--- src/rtl/irig_pkg.sv ---
// irig_pkg: shared symbol/state types and CLK_HZ-derived pulse-width thresholds for the IRIG-B decoder.
package irig_pkg;
    typedef enum logic [1:0] {SYM_ZERO, SYM_ONE, SYM_MARK, SYM_INVALID} sym_t;
    typedef enum logic [1:0] {HUNT, ONE_MARK, LOCKED} state_t;
    localparam int LAST_POS = 99;
    function automatic int t_min(int clk_hz);
        return clk_hz / 10_000 * 10;
    endfunction
    function automatic int t_one(int clk_hz);
        return clk_hz / 10_000 * 35;
    endfunction
    function automatic int t_mark(int clk_hz);
        return clk_hz / 10_000 * 65;
    endfunction
    function automatic int t_max(int clk_hz);
        return clk_hz / 10_000 * 90;
    endfunction
    function automatic int t_period(int clk_hz);
        return clk_hz / 10_000 * 110;
    endfunction
    function automatic logic is_mark_pos(logic [6:0] p);
        return p == 7'd0 || p % 7'd10 == 7'd9;
    endfunction
endpackage

--- src/rtl/irig_symbol_decoder.sv ---
// irig_symbol_decoder: synchronizes irigb, measures high width and symbol period,
// and emits a one-cycle strobe with the classified symbol.
module irig_symbol_decoder
    import irig_pkg::*;
#(
    parameter int CLK_HZ = 10_000_000
) (
    input  logic       clk_10mhz,
    input  logic       rst,
    input  logic       irigb,
    output logic       rise,
    output logic       sym_valid,
    output logic [1:0] sym
);
    localparam int CW = $clog2(t_period(CLK_HZ) + 2);
    localparam logic [CW-1:0] H_MIN = CW'(t_min(CLK_HZ));
    localparam logic [CW-1:0] H_ONE = CW'(t_one(CLK_HZ));
    localparam logic [CW-1:0] H_MARK = CW'(t_mark(CLK_HZ));
    localparam logic [CW-1:0] H_MAX = CW'(t_max(CLK_HZ));
    localparam logic [CW-1:0] H_TO = CW'(t_max(CLK_HZ) - 1);
    localparam logic [CW-1:0] P_MAX = CW'(t_period(CLK_HZ));
    logic s1, s2, s3, fall, high_to, per_to, done;
    logic [CW-1:0] high_cnt, per_cnt;
    // A pulse that already timed out was reported as invalid; its late fall is ignored.
    assign done = fall && high_cnt < H_MAX;
    assign high_to = s3 && !rise && high_cnt == H_TO;
    assign per_to = !rise && per_cnt == P_MAX;
    always_ff @(posedge clk_10mhz or negedge rst) begin
        if (!rst) begin
            {s1, s2, s3, rise, fall, sym_valid} <= '0;
            high_cnt <= '0;
            per_cnt <= '0;
            sym <= '0;
        end else begin
            s1 <= irigb;
            s2 <= s1;
            s3 <= s2;
            rise <= s2 & ~s3;
            fall <= ~s2 & s3;
            high_cnt <= rise ? CW'(1) : (s3 && high_cnt < H_MAX) ? high_cnt + 1'b1 : high_cnt;
            per_cnt <= rise ? CW'(1) : per_cnt > P_MAX ? per_cnt : per_cnt + 1'b1;
            sym_valid <= done || high_to || per_to;
            sym <= !done ? SYM_INVALID : high_cnt < H_MIN ? SYM_INVALID :
                   high_cnt < H_ONE ? SYM_ZERO : high_cnt < H_MARK ? SYM_ONE : SYM_MARK;
        end
    end
endmodule

--- src/rtl/irig.sv ---
// irig: IRIG-B frame lock FSM and pps generator aligned to the on-time edge of position 0.
module irig
    import irig_pkg::*;
#(
    parameter int CLK_HZ    = 10_000_000,
    parameter int PPS_WIDTH = 1
) (
    input  logic clk_10mhz,
    input  logic rst,
    input  logic irigb,
    output logic pps
);
    logic [1:0] rst_sync;
    logic rst_s, rise, sym_valid, armed, sym_ok;
    logic [1:0] sym;
    logic [6:0] pos, nxt;
    logic [31:0] pps_left;
    state_t state;
    // Asynchronous assert, release retimed to the clock.
    always_ff @(posedge clk_10mhz or negedge rst) begin
        if (!rst) rst_sync <= '0;
        else rst_sync <= {rst_sync[0], 1'b1};
    end
    assign rst_s = rst_sync[1];
    irig_symbol_decoder #(.CLK_HZ(CLK_HZ)) u_dec (
        .clk_10mhz(clk_10mhz),
        .rst(rst_s),
        .irigb(irigb),
        .rise(rise),
        .sym_valid(sym_valid),
        .sym(sym)
    );
    assign nxt = pos == 7'(LAST_POS) ? 7'd0 : pos + 7'd1;
    assign sym_ok = sym != SYM_INVALID && ((sym == SYM_MARK) == is_mark_pos(nxt));
    always_ff @(posedge clk_10mhz or negedge rst_s) begin
        if (!rst_s) begin
            state <= HUNT;
            pos <= '0;
            armed <= 1'b0;
            pps <= 1'b0;
            pps_left <= '0;
        end else begin
            if (rise && armed) begin
                pps <= 1'b1;
                pps_left <= 32'(PPS_WIDTH - 1);
                armed <= 1'b0;
            end else if (pps_left != 0) pps_left <= pps_left - 1'b1;
            else pps <= 1'b0;
            if (sym_valid)
                case (state)
                    HUNT: state <= sym == SYM_MARK ? ONE_MARK : HUNT;
                    ONE_MARK: begin
                        state <= sym == SYM_MARK ? LOCKED : HUNT;
                        pos <= '0;
                    end
                    default:
                        if (sym_ok) begin
                            pos <= nxt;
                            if (nxt == 7'(LAST_POS)) armed <= 1'b1;
                        end else begin
                            state <= HUNT;
                            pos <= '0;
                            armed <= 1'b0;
                        end
                endcase
        end
    end
endmodule

--- config.mk ---
export PLATFORM = ihp-sg13g2
export DESIGN_NAME = irig
export DESIGN_NICKNAME = d
export VERILOG_FILES = /design/src/rtl/irig_pkg.sv /design/src/rtl/irig_symbol_decoder.sv /design/src/rtl/irig.sv
export SDC_FILE = /design/constraint.sdc
export NUM_CORES = 1
export LEC_CHECK = 0
export BUFFER_PORTS_ARGS = -buffer_cell sg13g2_buf_2
export CORE_MARGIN = 35
export CORE_UTILIZATION = 51
export CTS_CLUSTER_DIAMETER = 100
export DETAILED_ROUTE_END_ITERATION = 8
export PLACE_DENSITY = 0.67
export SETUP_SLACK_MARGIN = 0.05
export SLEW_MARGIN = 20
export SYNTH_ARGS = -nofsm -noshare
export SYNTH_HDL_FRONTEND = slang
export SYNTH_HIERARCHICAL = 1
export SYNTH_SLANG_ARGS = --single-unit
--- constraint.sdc ---
create_clock -name clk_10mhz -period 2.91 [get_ports clk_10mhz]
set_clock_uncertainty 0.2 [all_clocks]
set_input_delay 0.4365 -clock clk_10mhz [delete_from_list [all_inputs] [get_ports clk_10mhz]]
set_output_delay 0.4365 -clock clk_10mhz [all_outputs]
set_load 0.05 [all_outputs]
# Yosys cells after proc, flatten, opt, wreduce, memory -nomap -nowiden
# Index checks and enable logic that the tools add are counted.
# totals
reg_bits	87
inputBits	3
output_inout_bits	1
# op_classes
n_addsub	4
n_div	1
magnitude_cmp	5
n_eq_ne	12
muxes	24
bitwise_logic	5
reduce_logical	19
# op_table
cell	n
two-way mux 17 bit	4
two-way mux 32 bit	2
adder 17 x 1 -> 17 bit, second input constant	2
equality test 17 bit, second input constant	2
less-than comparator 17 x 16 -> 1 bit, second input constant	2
nonzero test 32 bit	1
subtractor 32 x 1 -> 32 bit, second input constant	1
> comparator 17 bit, second input constant	1
less-than comparator 17 x 14 -> 1 bit, second input constant	1
less-than comparator 17 bit, second input constant	1
equality test 7 bit, second input constant	2
two-way mux 7 bit	2
case mux 7 bit (2 select lines)	1
two-way mux 2 bit	6
two-way mux 1 bit	8
adder 7 x 1 -> 7 bit, second input constant	1
equality test 7 x 4 -> 1 bit, second input constant	1
logical AND 1 bit	7
zero test 7 bit	1
remainder unit 7 x 4 -> 7 bit, second input constant	1
!= test 2 bit, second input constant	2
case mux 2 bit (2 select lines)	1
AND reduction 2 bit	2
nonzero test 2 bit	2
other kinds (11)	16

# Depth between registers and ports, before layout
# Gate-level depths: netlist of run 1.
# logic_depth
depth_word	10
depth_mapped	9
mapped_depth_nobuf	7

# By module
# The synthesis of run 1 kept the hierarchy.
# by_module_without_submodules
module	instances	cells_each	area_per_inst_um2	seq_area_each_um2
irig	1	295	4628.4	2204.5
irig_symbol_decoder	1	254	4193.1	2057.5

# Worst setup path before layout of run 1
# Ideal clock, no wire load.
# synth_timing
kind	register -> register
startpoint	register pps_left[1]
endpoint	register pps_left[30]
setup_time_ns	0.122
arrival_ns	1.340
required_ns	2.588
setup_slack_ns	1.249
stages_incl_launch_ff	8
n_path_buf	0
synth_period_minus_slack_ns	1.661
cell_sequence	dfrbpq_1 > nor4_2 > nand4_1 > nor3_2 > nand3b_1 > nor3_2 > mux2_1 > nor2b_2
# synth_via
elab_chain_cells	3
elab_cells_between_ends	5
# synth_rtl
element	line_no	text
start, declared	irig.sv:17	logic [31:0] pps_left;
start signal, assigned	irig.sv:45	pps_left <= 32'(PPS_WIDTH - 1);
start signal, assigned	irig.sv:47	end else if (pps_left != 0) pps_left <= pps_left - 1'b1;
subtractor 32 x 1 -> 32 bit	irig.sv:47	
two-way mux 32 bit	irig.sv:47	
two-way mux 32 bit	irig.sv:43	if (rise && armed) begin
# Parallel ways exist; a longest one is shown, timed or not. The select of a mux whose other input is x is not followed.
# A chain may end at the register's enable or synchronous reset.

# Worst setup path after layout of run 1
# layout_timing
startpoint	register pos[1]
endpoint	register pos[3]
# layout_via
elab_chain_cells	9
elab_cells_between_ends	11
# layout_rtl
element	line_no	text
start, declared	irig.sv:16	logic [6:0] pos, nxt;
start signal, assigned	irig.sv:58	pos <= nxt;
adder 7 x 1 -> 7 bit or equality test 7 bit (tied branches)	irig.sv:33	assign nxt = pos == 7'(LAST_POS) ? 7'd0 : pos + 7'd1;
two-way mux 7 bit (*)	irig.sv:33	
remainder unit 7 x 4 -> 7 bit	irig_pkg.sv:22	return p == 7'd0 || p % 7'd10 == 7'd9;
equality test 7 x 4 -> 1 bit	irig_pkg.sv:22	
logical OR 1 bit	irig_pkg.sv:22	
equality test 1 bit	irig.sv:34	assign sym_ok = sym != SYM_INVALID && ((sym == SYM_MARK) == is_mark_pos(nxt));
logical AND 1 bit	irig.sv:34	
two-way mux 7 bit (*)	irig.sv:57	if (sym_ok) begin
case mux 7 bit (2 select lines) (*)	irig.sv:50	case (state)
# Mark *: on every way between the ends. The rest lies on a longest branch, timed or not.

==> key figures, run 1 <==
GRT
  • Pin count of the biggest net entering global routing: 17
  • Remaining Overflow, GRT: 0
  • Initial antenna violation count: 0
  • First-pass GRT wire length: about 22 mm
  • GRT Total Usage: 4.47%
  • Number of global-route vias before repair: ~4000

Job
  • Max Cap Viol: 0

Power
  • Psw: roughly 0.36 mW
  • Max IR drop VDD: 0.00423 V
  • Sw Share: between 10% and 20%
  • PwrDens: 262 nW/µm²
  • Sequential Power Share: around 68%
  • Leak: 509 nW
  • Comb pwr share: 2.8%
  • Total power: 2.46 mW
  • Clock share of power: 29.6%
  • Internal power: 2.10 mW

Placed design
  • Area after DPL: 8930 µm²
  • PortBufs: 3
  • GP Congestion: 0.461
  • Place WS: 0.946 ns
  • Detailed Place HPWL: 9.64 mm
  • Placed cell count: 566

Critical path
  • Worst Path Required: between 2 and 3 ns
  • Worst endpoint data arrival time: 2.00 ns
  • Worst Setup End Kind: flip-flop
  • Crit path launch type: flip-flop
  • Crit path max fanout: 8
  • Critical path class: flip-flop to flip-flop

STA
  • Hold Slack: 0.000790 ns
  • Slew margin rel.: 82.8%
  • Final WS setup: 0.925 ns
  • Finish-stage setup viols: 0
  • Max-fanout violation count: 1
  • Minimum clock period: 1.98 ns
  • RSZ-0062 raised after global routing: false
  • Count of final max-slew check failures: 0
  • Fmax: 0.504 GHz
  • Final period util: about 68%
  • Fin Setup TNS: 0 ns
  • Slew @ Worst Pin: 0.431 ns
  • Final number of hold-violating endpoints: 0

Clock network
  • Clk sinks: 87
  • TritonCTS Buffers: 17
  • Clk Latency, worst-skew pair: 0.33 ns
  • H-Tree Depth: 4
  • Clock Path Buffers: 2
  • Hold buffer count at cts: 2
  • CTS tree: built
  • Root Buffer: buf_4
  • Clk slew on worst S/H paths: ~0.04 ns
  • # Post-CTS Setup Buffers: 0
  • Post_cts resized: 0

Yosys
  • Compound-Gate Fraction of Synth Area: about 13%
  • Top cells by count, synth: dfrbpq_1, nor2_1, a21oi_1, o21ai_1, nand2_1
  • Largest family of logic cells by synthesized area: simple AND/OR/NAND/NOR gates
  • Post-Syn Area per Cell: 16.1 µm²
  • Yosys top cell area share: 48.3%
  • Simple-gate share of the synthesized area: 28.9%
  • Synth cell types: 38
  • Mapped Cells: roughly 550
  • Sequential area share after synthesis: 48.3%
  • Top FF cell, synth: dfrbpq_1
  • Syn nets: about 550
  • Top cells by area, synth: dfrbpq_1, nor2_1, a21oi_1
  • Yosys top cell by area: dfrbpq_1
  • Mux cell area share after synthesis: 2.69%
  • Mapped Area: 8820 µm²
  • Yosys warns: 4
  • Most common cell in the netlist: dfrbpq_1
  • XOR/XNOR Fraction of Synth Area: 3.29%
  • FF+latch count, synth: 87

Layout
  • Fillers: ~920
  • Non-Filler Instances: about 590
  • # diodes: 0
  • Share of post-route cells with drive strength above 1: 5.56%
  • Syn-to-layout area delta: 6.56%
  • Nets@finish: 590
  • Final instance area: 9400 µm²
  • Final core area utilization: 55.8%

Drt
  • Routed WL: roughly 13 mm
  • Final ANT Viol Nets: 0
  • First-pass DRT Iterations: 4
  • WL/cell: 21.8 µm
  • # DRC: 0
  • DR vias: just under 4000
  • Vias per cell: 6.55
  • DR iter-0 viols: roughly 180

Die
  • Die Footprint: 40600 µm²
  • # IOs: 4
  • Die width: 202 µm
  • Core region area: 16800 µm²
  • Tapcells: 0
  • Die Ht: 202 µm
  • Starting density of the core: a little over half
  • Cell Rows: 34

Outcome
  • Outcome: finished with violations
  • Failing checks: fanout limit

Worst hold path
  • Worst min path class: flip-flop to flip-flop
final cells by class:
class	count	area (µm²)	area share [%]
clock buffers	17	392	4.17
multi-input cells	410	4210	44.7
inverters	26	142	1.51
flip-flops and latches	87	4260	45.3
tie cells	1	7.26	0.0772
repair buffers	44	343	3.65
clock inverters	9	49.0	0.521
state kept, by name, indices dropped and copies added (netlist names), 2 cells and up:
name / flops
pos: 7
u_dec/sym: 2
u_dec/high_cnt: 17
state: 2
pps_left: 32
rst_sync: 2
u_dec/per_cnt: 17
worst paths after layout:
check,start,end,slack [ns],cells past startpoint
min reg2reg,u_dec/s1,u_dec/s2,0.0008,0
min,u_dec/s1,u_dec/s2,0.0008,0
max reg2reg,pos[1],pos[3],0.93,8
max in group asynchronous,rst_sync[1],pps_left[12],1.55,3
max,pos[1],pos[3],0.93,8
min in group asynchronous,rst,rst_sync[0],0.08,1
layer usage:
layer / vias up / GRT usage, % / routed length [µm]
Metal1: 2092 / - / -
Metal2: 1739 / 11.6 / 7290
Metal3: 61 / 6.80 / 5430
Metal4: 0 / 0 / 247
Metal5: - / 0 / 0
power by group through the flow:
stage / Clock [mW] / Combinational (mW) / Sequential, mW
floorplan: 0 / 0.0416 / 1.69
global placement: 0 / 0.0642 / 1.68
detailed placement: 0 / 0.0671 / 1.68
CTS: 0.749 / 0.0690 / 1.67
global route: 0.794 / 0.0768 / 1.67
finish: 0.729 / 0.0681 / 1.67
worst max-delay path, cell delays in order, from the launching register on:
cell      delay [ns]
dfrbpq_1        0.19
buf_1           0.15
and2_1          0.14
nor2_1          0.10
a221oi_1        0.14
or4_1           0.26
a221oi_1        0.39
nand2b_1        0.21
o21ai_1         0.09
kinds of logic after synthesis:
| kind of cell | count (synthesis) |
|---|---|
| other cells | 1 |
| compound gates | 111 |
| buf+inv | 51 |
| simple gates | 266 |
| xor+xnor | 20 |
| flops | 87 |
| mux | 13 |
cell usage in the layout, fill, tap and decap left out, drive strengths merged:
cell	count
xor2	8
nand2b	19
tiehi	1
and3	5
or3	19
a221oi	9
buf	59
nor2b	23
a21oi	41
dfrbpq	87
nor2	54
or4	7
nand4	14
dlygate4sd3	2
o21ai	40
or2	6
and4	2
inv	35
mux2	13
nand3	22
a21o	17
and2	13
nor4	21
xnor2	12
nand2	30
nand3b	6
a22oi	4
nor3	25
No activity file was read; power rests on OpenSTA's default activity.
==> run 2: changes to the inputs <==
Clock period 2.91 ns to 2.1 ns, I/O delays scaled along.
==> run 2 against run 1 <==
The flow finishes with violations (hold timing, fanout limit). Die area is the same. Count of clock-buffer cells in the layout is the same. Routed wire length shrank 0.22%. Via count grew 0.90%. Global-route usage is essentially flat. Clock power grew 40%. Largest power group unchanged.
==> key figures, run 2 (synthesized netlist as in run 1, its figures left out) <==
GRT
  • GRT Total Usage: 4.47% (-0.0048 points)
  • Pin count of the biggest net entering global routing: 17 (unchanged)
  • Number of global-route vias before repair: 4004 (-0.35%)
  • Initial antenna violation count: 0 (unchanged)
  • First-pass GRT wire length: 22.0 mm (-1.1%)
  • Metal2 Use GR: 11.1% (-0.48 points)
  • Remaining Overflow, GRT: 0 (unchanged)
  • Busiest layer in global routing: Metal2
  • GR Layer Usage Metal3: 7.16% (+0.36 points)
  • Metal4 GRT Util: 0% (unchanged)

Clock network
  • Clock Path Buffers: 2 (unchanged)
  • Hold buffer count at cts: 2 (unchanged)
  • Clk Latency, worst-skew pair: 0.33 ns (about the same)
  • Clk sinks: 87 (unchanged)
  • Root Buffer: buf_4
  • TritonCTS Buffers: 17 (unchanged)
  • Clk slew on worst S/H paths: 0.04 ns (about the same)
  • # Post-CTS Setup Buffers: 0 (unchanged)
  • Post_cts resized: 0 (unchanged)
  • CTS tree: built
  • H-Tree Depth: 4 (unchanged)

Layout
  • Fillers: 927 (+0.87%)
  • Storage cell area: 4260 µm² (unchanged)
  • Top Registers: pps_left x32, u_dec/high_cnt x17, u_dec/per_cnt x17
  • Final instance area: 9490 µm² (+0.95%)
  • Share of post-route cells with drive strength above 1: 6.28% (+0.73 points)
  • Nets@finish: 601 (+1.9%)
  • # diodes: 0 (unchanged)
  • Largest register FFs: 32 (unchanged)
  • Commonest non-fill, non-tap cell in the layout: dfrbpq_1
  • Multi-input logic area: 4210 µm² (unchanged)
  • Syn-to-layout area delta: 7.57%
  • Largest Register: pps_left
  • Most frequent cells in the layout: dfrbpq_1, nor2_1, buf_1, a21oi_1, o21ai_1

Critical path
  • Worst Path Required: 2.12 ns (-0.80 ns)
  • Reg-to-reg endpoint: pps_left[30]
  • Worst endpoint data arrival time: 1.93 ns (-0.07 ns)
  • R2r worst-path depth: 7 (-1)
  • Worst Setup End Kind: flip-flop
  • Reg2reg setup slack: 0.19 ns (-0.73 ns)
  • Worst reg2reg path startpoint: pps_left[1]
  • Critical path class: flip-flop to flip-flop
  • Crit path max fanout: 5 (-3)
  • Crit path launch type: flip-flop

STA
  • RSZ-0062 raised after global routing: false
  • Final period util: 90.9% (+23 points)
  • Fin Setup TNS: 0 ns (unchanged)
  • Fmax: 0.524 GHz (+3.9%)
  • Count of final max-slew check failures: 0 (unchanged)
  • Final number of hold-violating endpoints: 2 (+2)
  • Slew margin rel.: 85.4% (+2.6 points)
  • Finish-stage setup viols: 0 (unchanged)
  • Slew @ Worst Pin: 0.366 ns (-0.0649 ns)
  • Minimum clock period: 1.91 ns (-0.0752 ns)
  • Hold Slack: -0.00209 ns (-0.00288 ns)
  • Max-fanout violation count: 1 (unchanged)

Die
  • # IOs: 4 (unchanged)
  • Die Ht: 202 µm (unchanged)
  • Starting density of the core: 52.4% (unchanged)
  • Cell Rows: 34 (unchanged)
  • Die width: 202 µm (unchanged)
  • Tapcells: 0 (unchanged)
  • Core region area: 16800 µm² (unchanged)
  • Die Footprint: 40600 µm² (unchanged)

Drt
  • DR iter-0 viols: 235 (+30%)
  • Routed WL: 12.9 mm (-0.22%)
  • Final ANT Viol Nets: 0 (unchanged)
  • DR vias: 3927 (+0.90%)
  • First-pass DRT Iterations: 4 (unchanged)
  • WL/cell: 21.4 µm (-2.0%)
  • Vias per cell: 6.49 (-0.94%)
  • # DRC: 0 (unchanged)

Worst hold path
  • Hold endpoint: rst_sync[1]
  • Worst min path class: flip-flop to flip-flop
  • Worst hold start: rst_sync[0]
  • Hold-critical path depth: 0 (unchanged)

Outcome
  • Outcome: finished with violations
  • Failing checks: hold timing, fanout limit

Placed design
  • GP Congestion: 0.461 (about the same)
  • Detailed Place HPWL: 9.54 mm (-1.0%)
  • Area after DPL: 9020 µm² (+1.0%)
  • PortBufs: 3 (unchanged)

Power
  • PwrDens: 360 nW/µm² (+38%)
  • Leak: 503 nW (-1.3%)
  • Total power: 3.42 mW (+39%)
  • Max IR drop VDD: 0.00314 V (-26%)

Job
  • Max Cap Viol: 0 (unchanged)
-- run 2: cell types whose count changed in the layout (fill, tap and decap cells not counted), sizes merged --
cell / delta
buf: +11
-- run 2: routing by layer --
layer   up-vias  routed length, µm
Metal3       39               5550
Metal5        -                  0
Metal4        0                170
Metal1     2114                  -
Metal2     1774               7210
-- run 2: layout make-up --
type	count	share of cell area, %
clock buffer	17	4.13
clock inverter	9	0.516
inverter	26	1.49
multi-input combinational	410	44.3
sequential	87	44.9
tie	1	0.0765
timing repair buffer	55	4.55
-- run 2: per-stage QoR --
step	util (%)	std cells	hold slack, ns	setup slack (ns)
2_1_floorplan	-	549	-0.0164	0.0809
3_3_place_gp	53.5	577	-0.0125	0.294
5_1_grt	56.3	605	0.00693	0.0706
3_5_place_dp	53.5	577	-0.0110	0.213
4_1_cts	56.3	605	0.000896	0.207
6_report	56.3	605	-0.00209	0.191
-- run 2: how the worst max path moves through the flow --
| stage | start | to | slack, ns | depth (start not counted) |
|---|---|---|---|---|
| after floorplan | rst_sync[1] | armed | 0.08 | 0 |
| after global placement | pps_left[6] | pps_left[30] | 0.29 | 7 |
| after detailed placement | pps_left[1] | pps_left[30] | 0.21 | 7 |
| after CTS | pps_left[1] | pps_left[30] | 0.21 | 7 |
| after global routing | pps_left[1] | pps_left[21] | 0.07 | 7 |
| final | pps_left[1] | pps_left[30] | 0.19 | 7 |
-- run 2: worst max-delay path: stages (launching register included) --
cell and delay (ns):
dfrbpq_1 0.21, nor4_2 0.23, nand4_1 0.31, nor3_2 0.20, nand3b_1 0.23, nor3_2 0.14
mux2_1 0.19, nor2b_2 0.08
-- run 2: where the power goes --
| group | internal, mW | total, mW | switching, mW |
|---|---|---|---|
| sequential | 2.28 | 2.31 | 0.0270 |
| clock | 0.587 | 1.02 | 0.429 |
| combinational | 0.0439 | 0.0957 | 0.0518 |
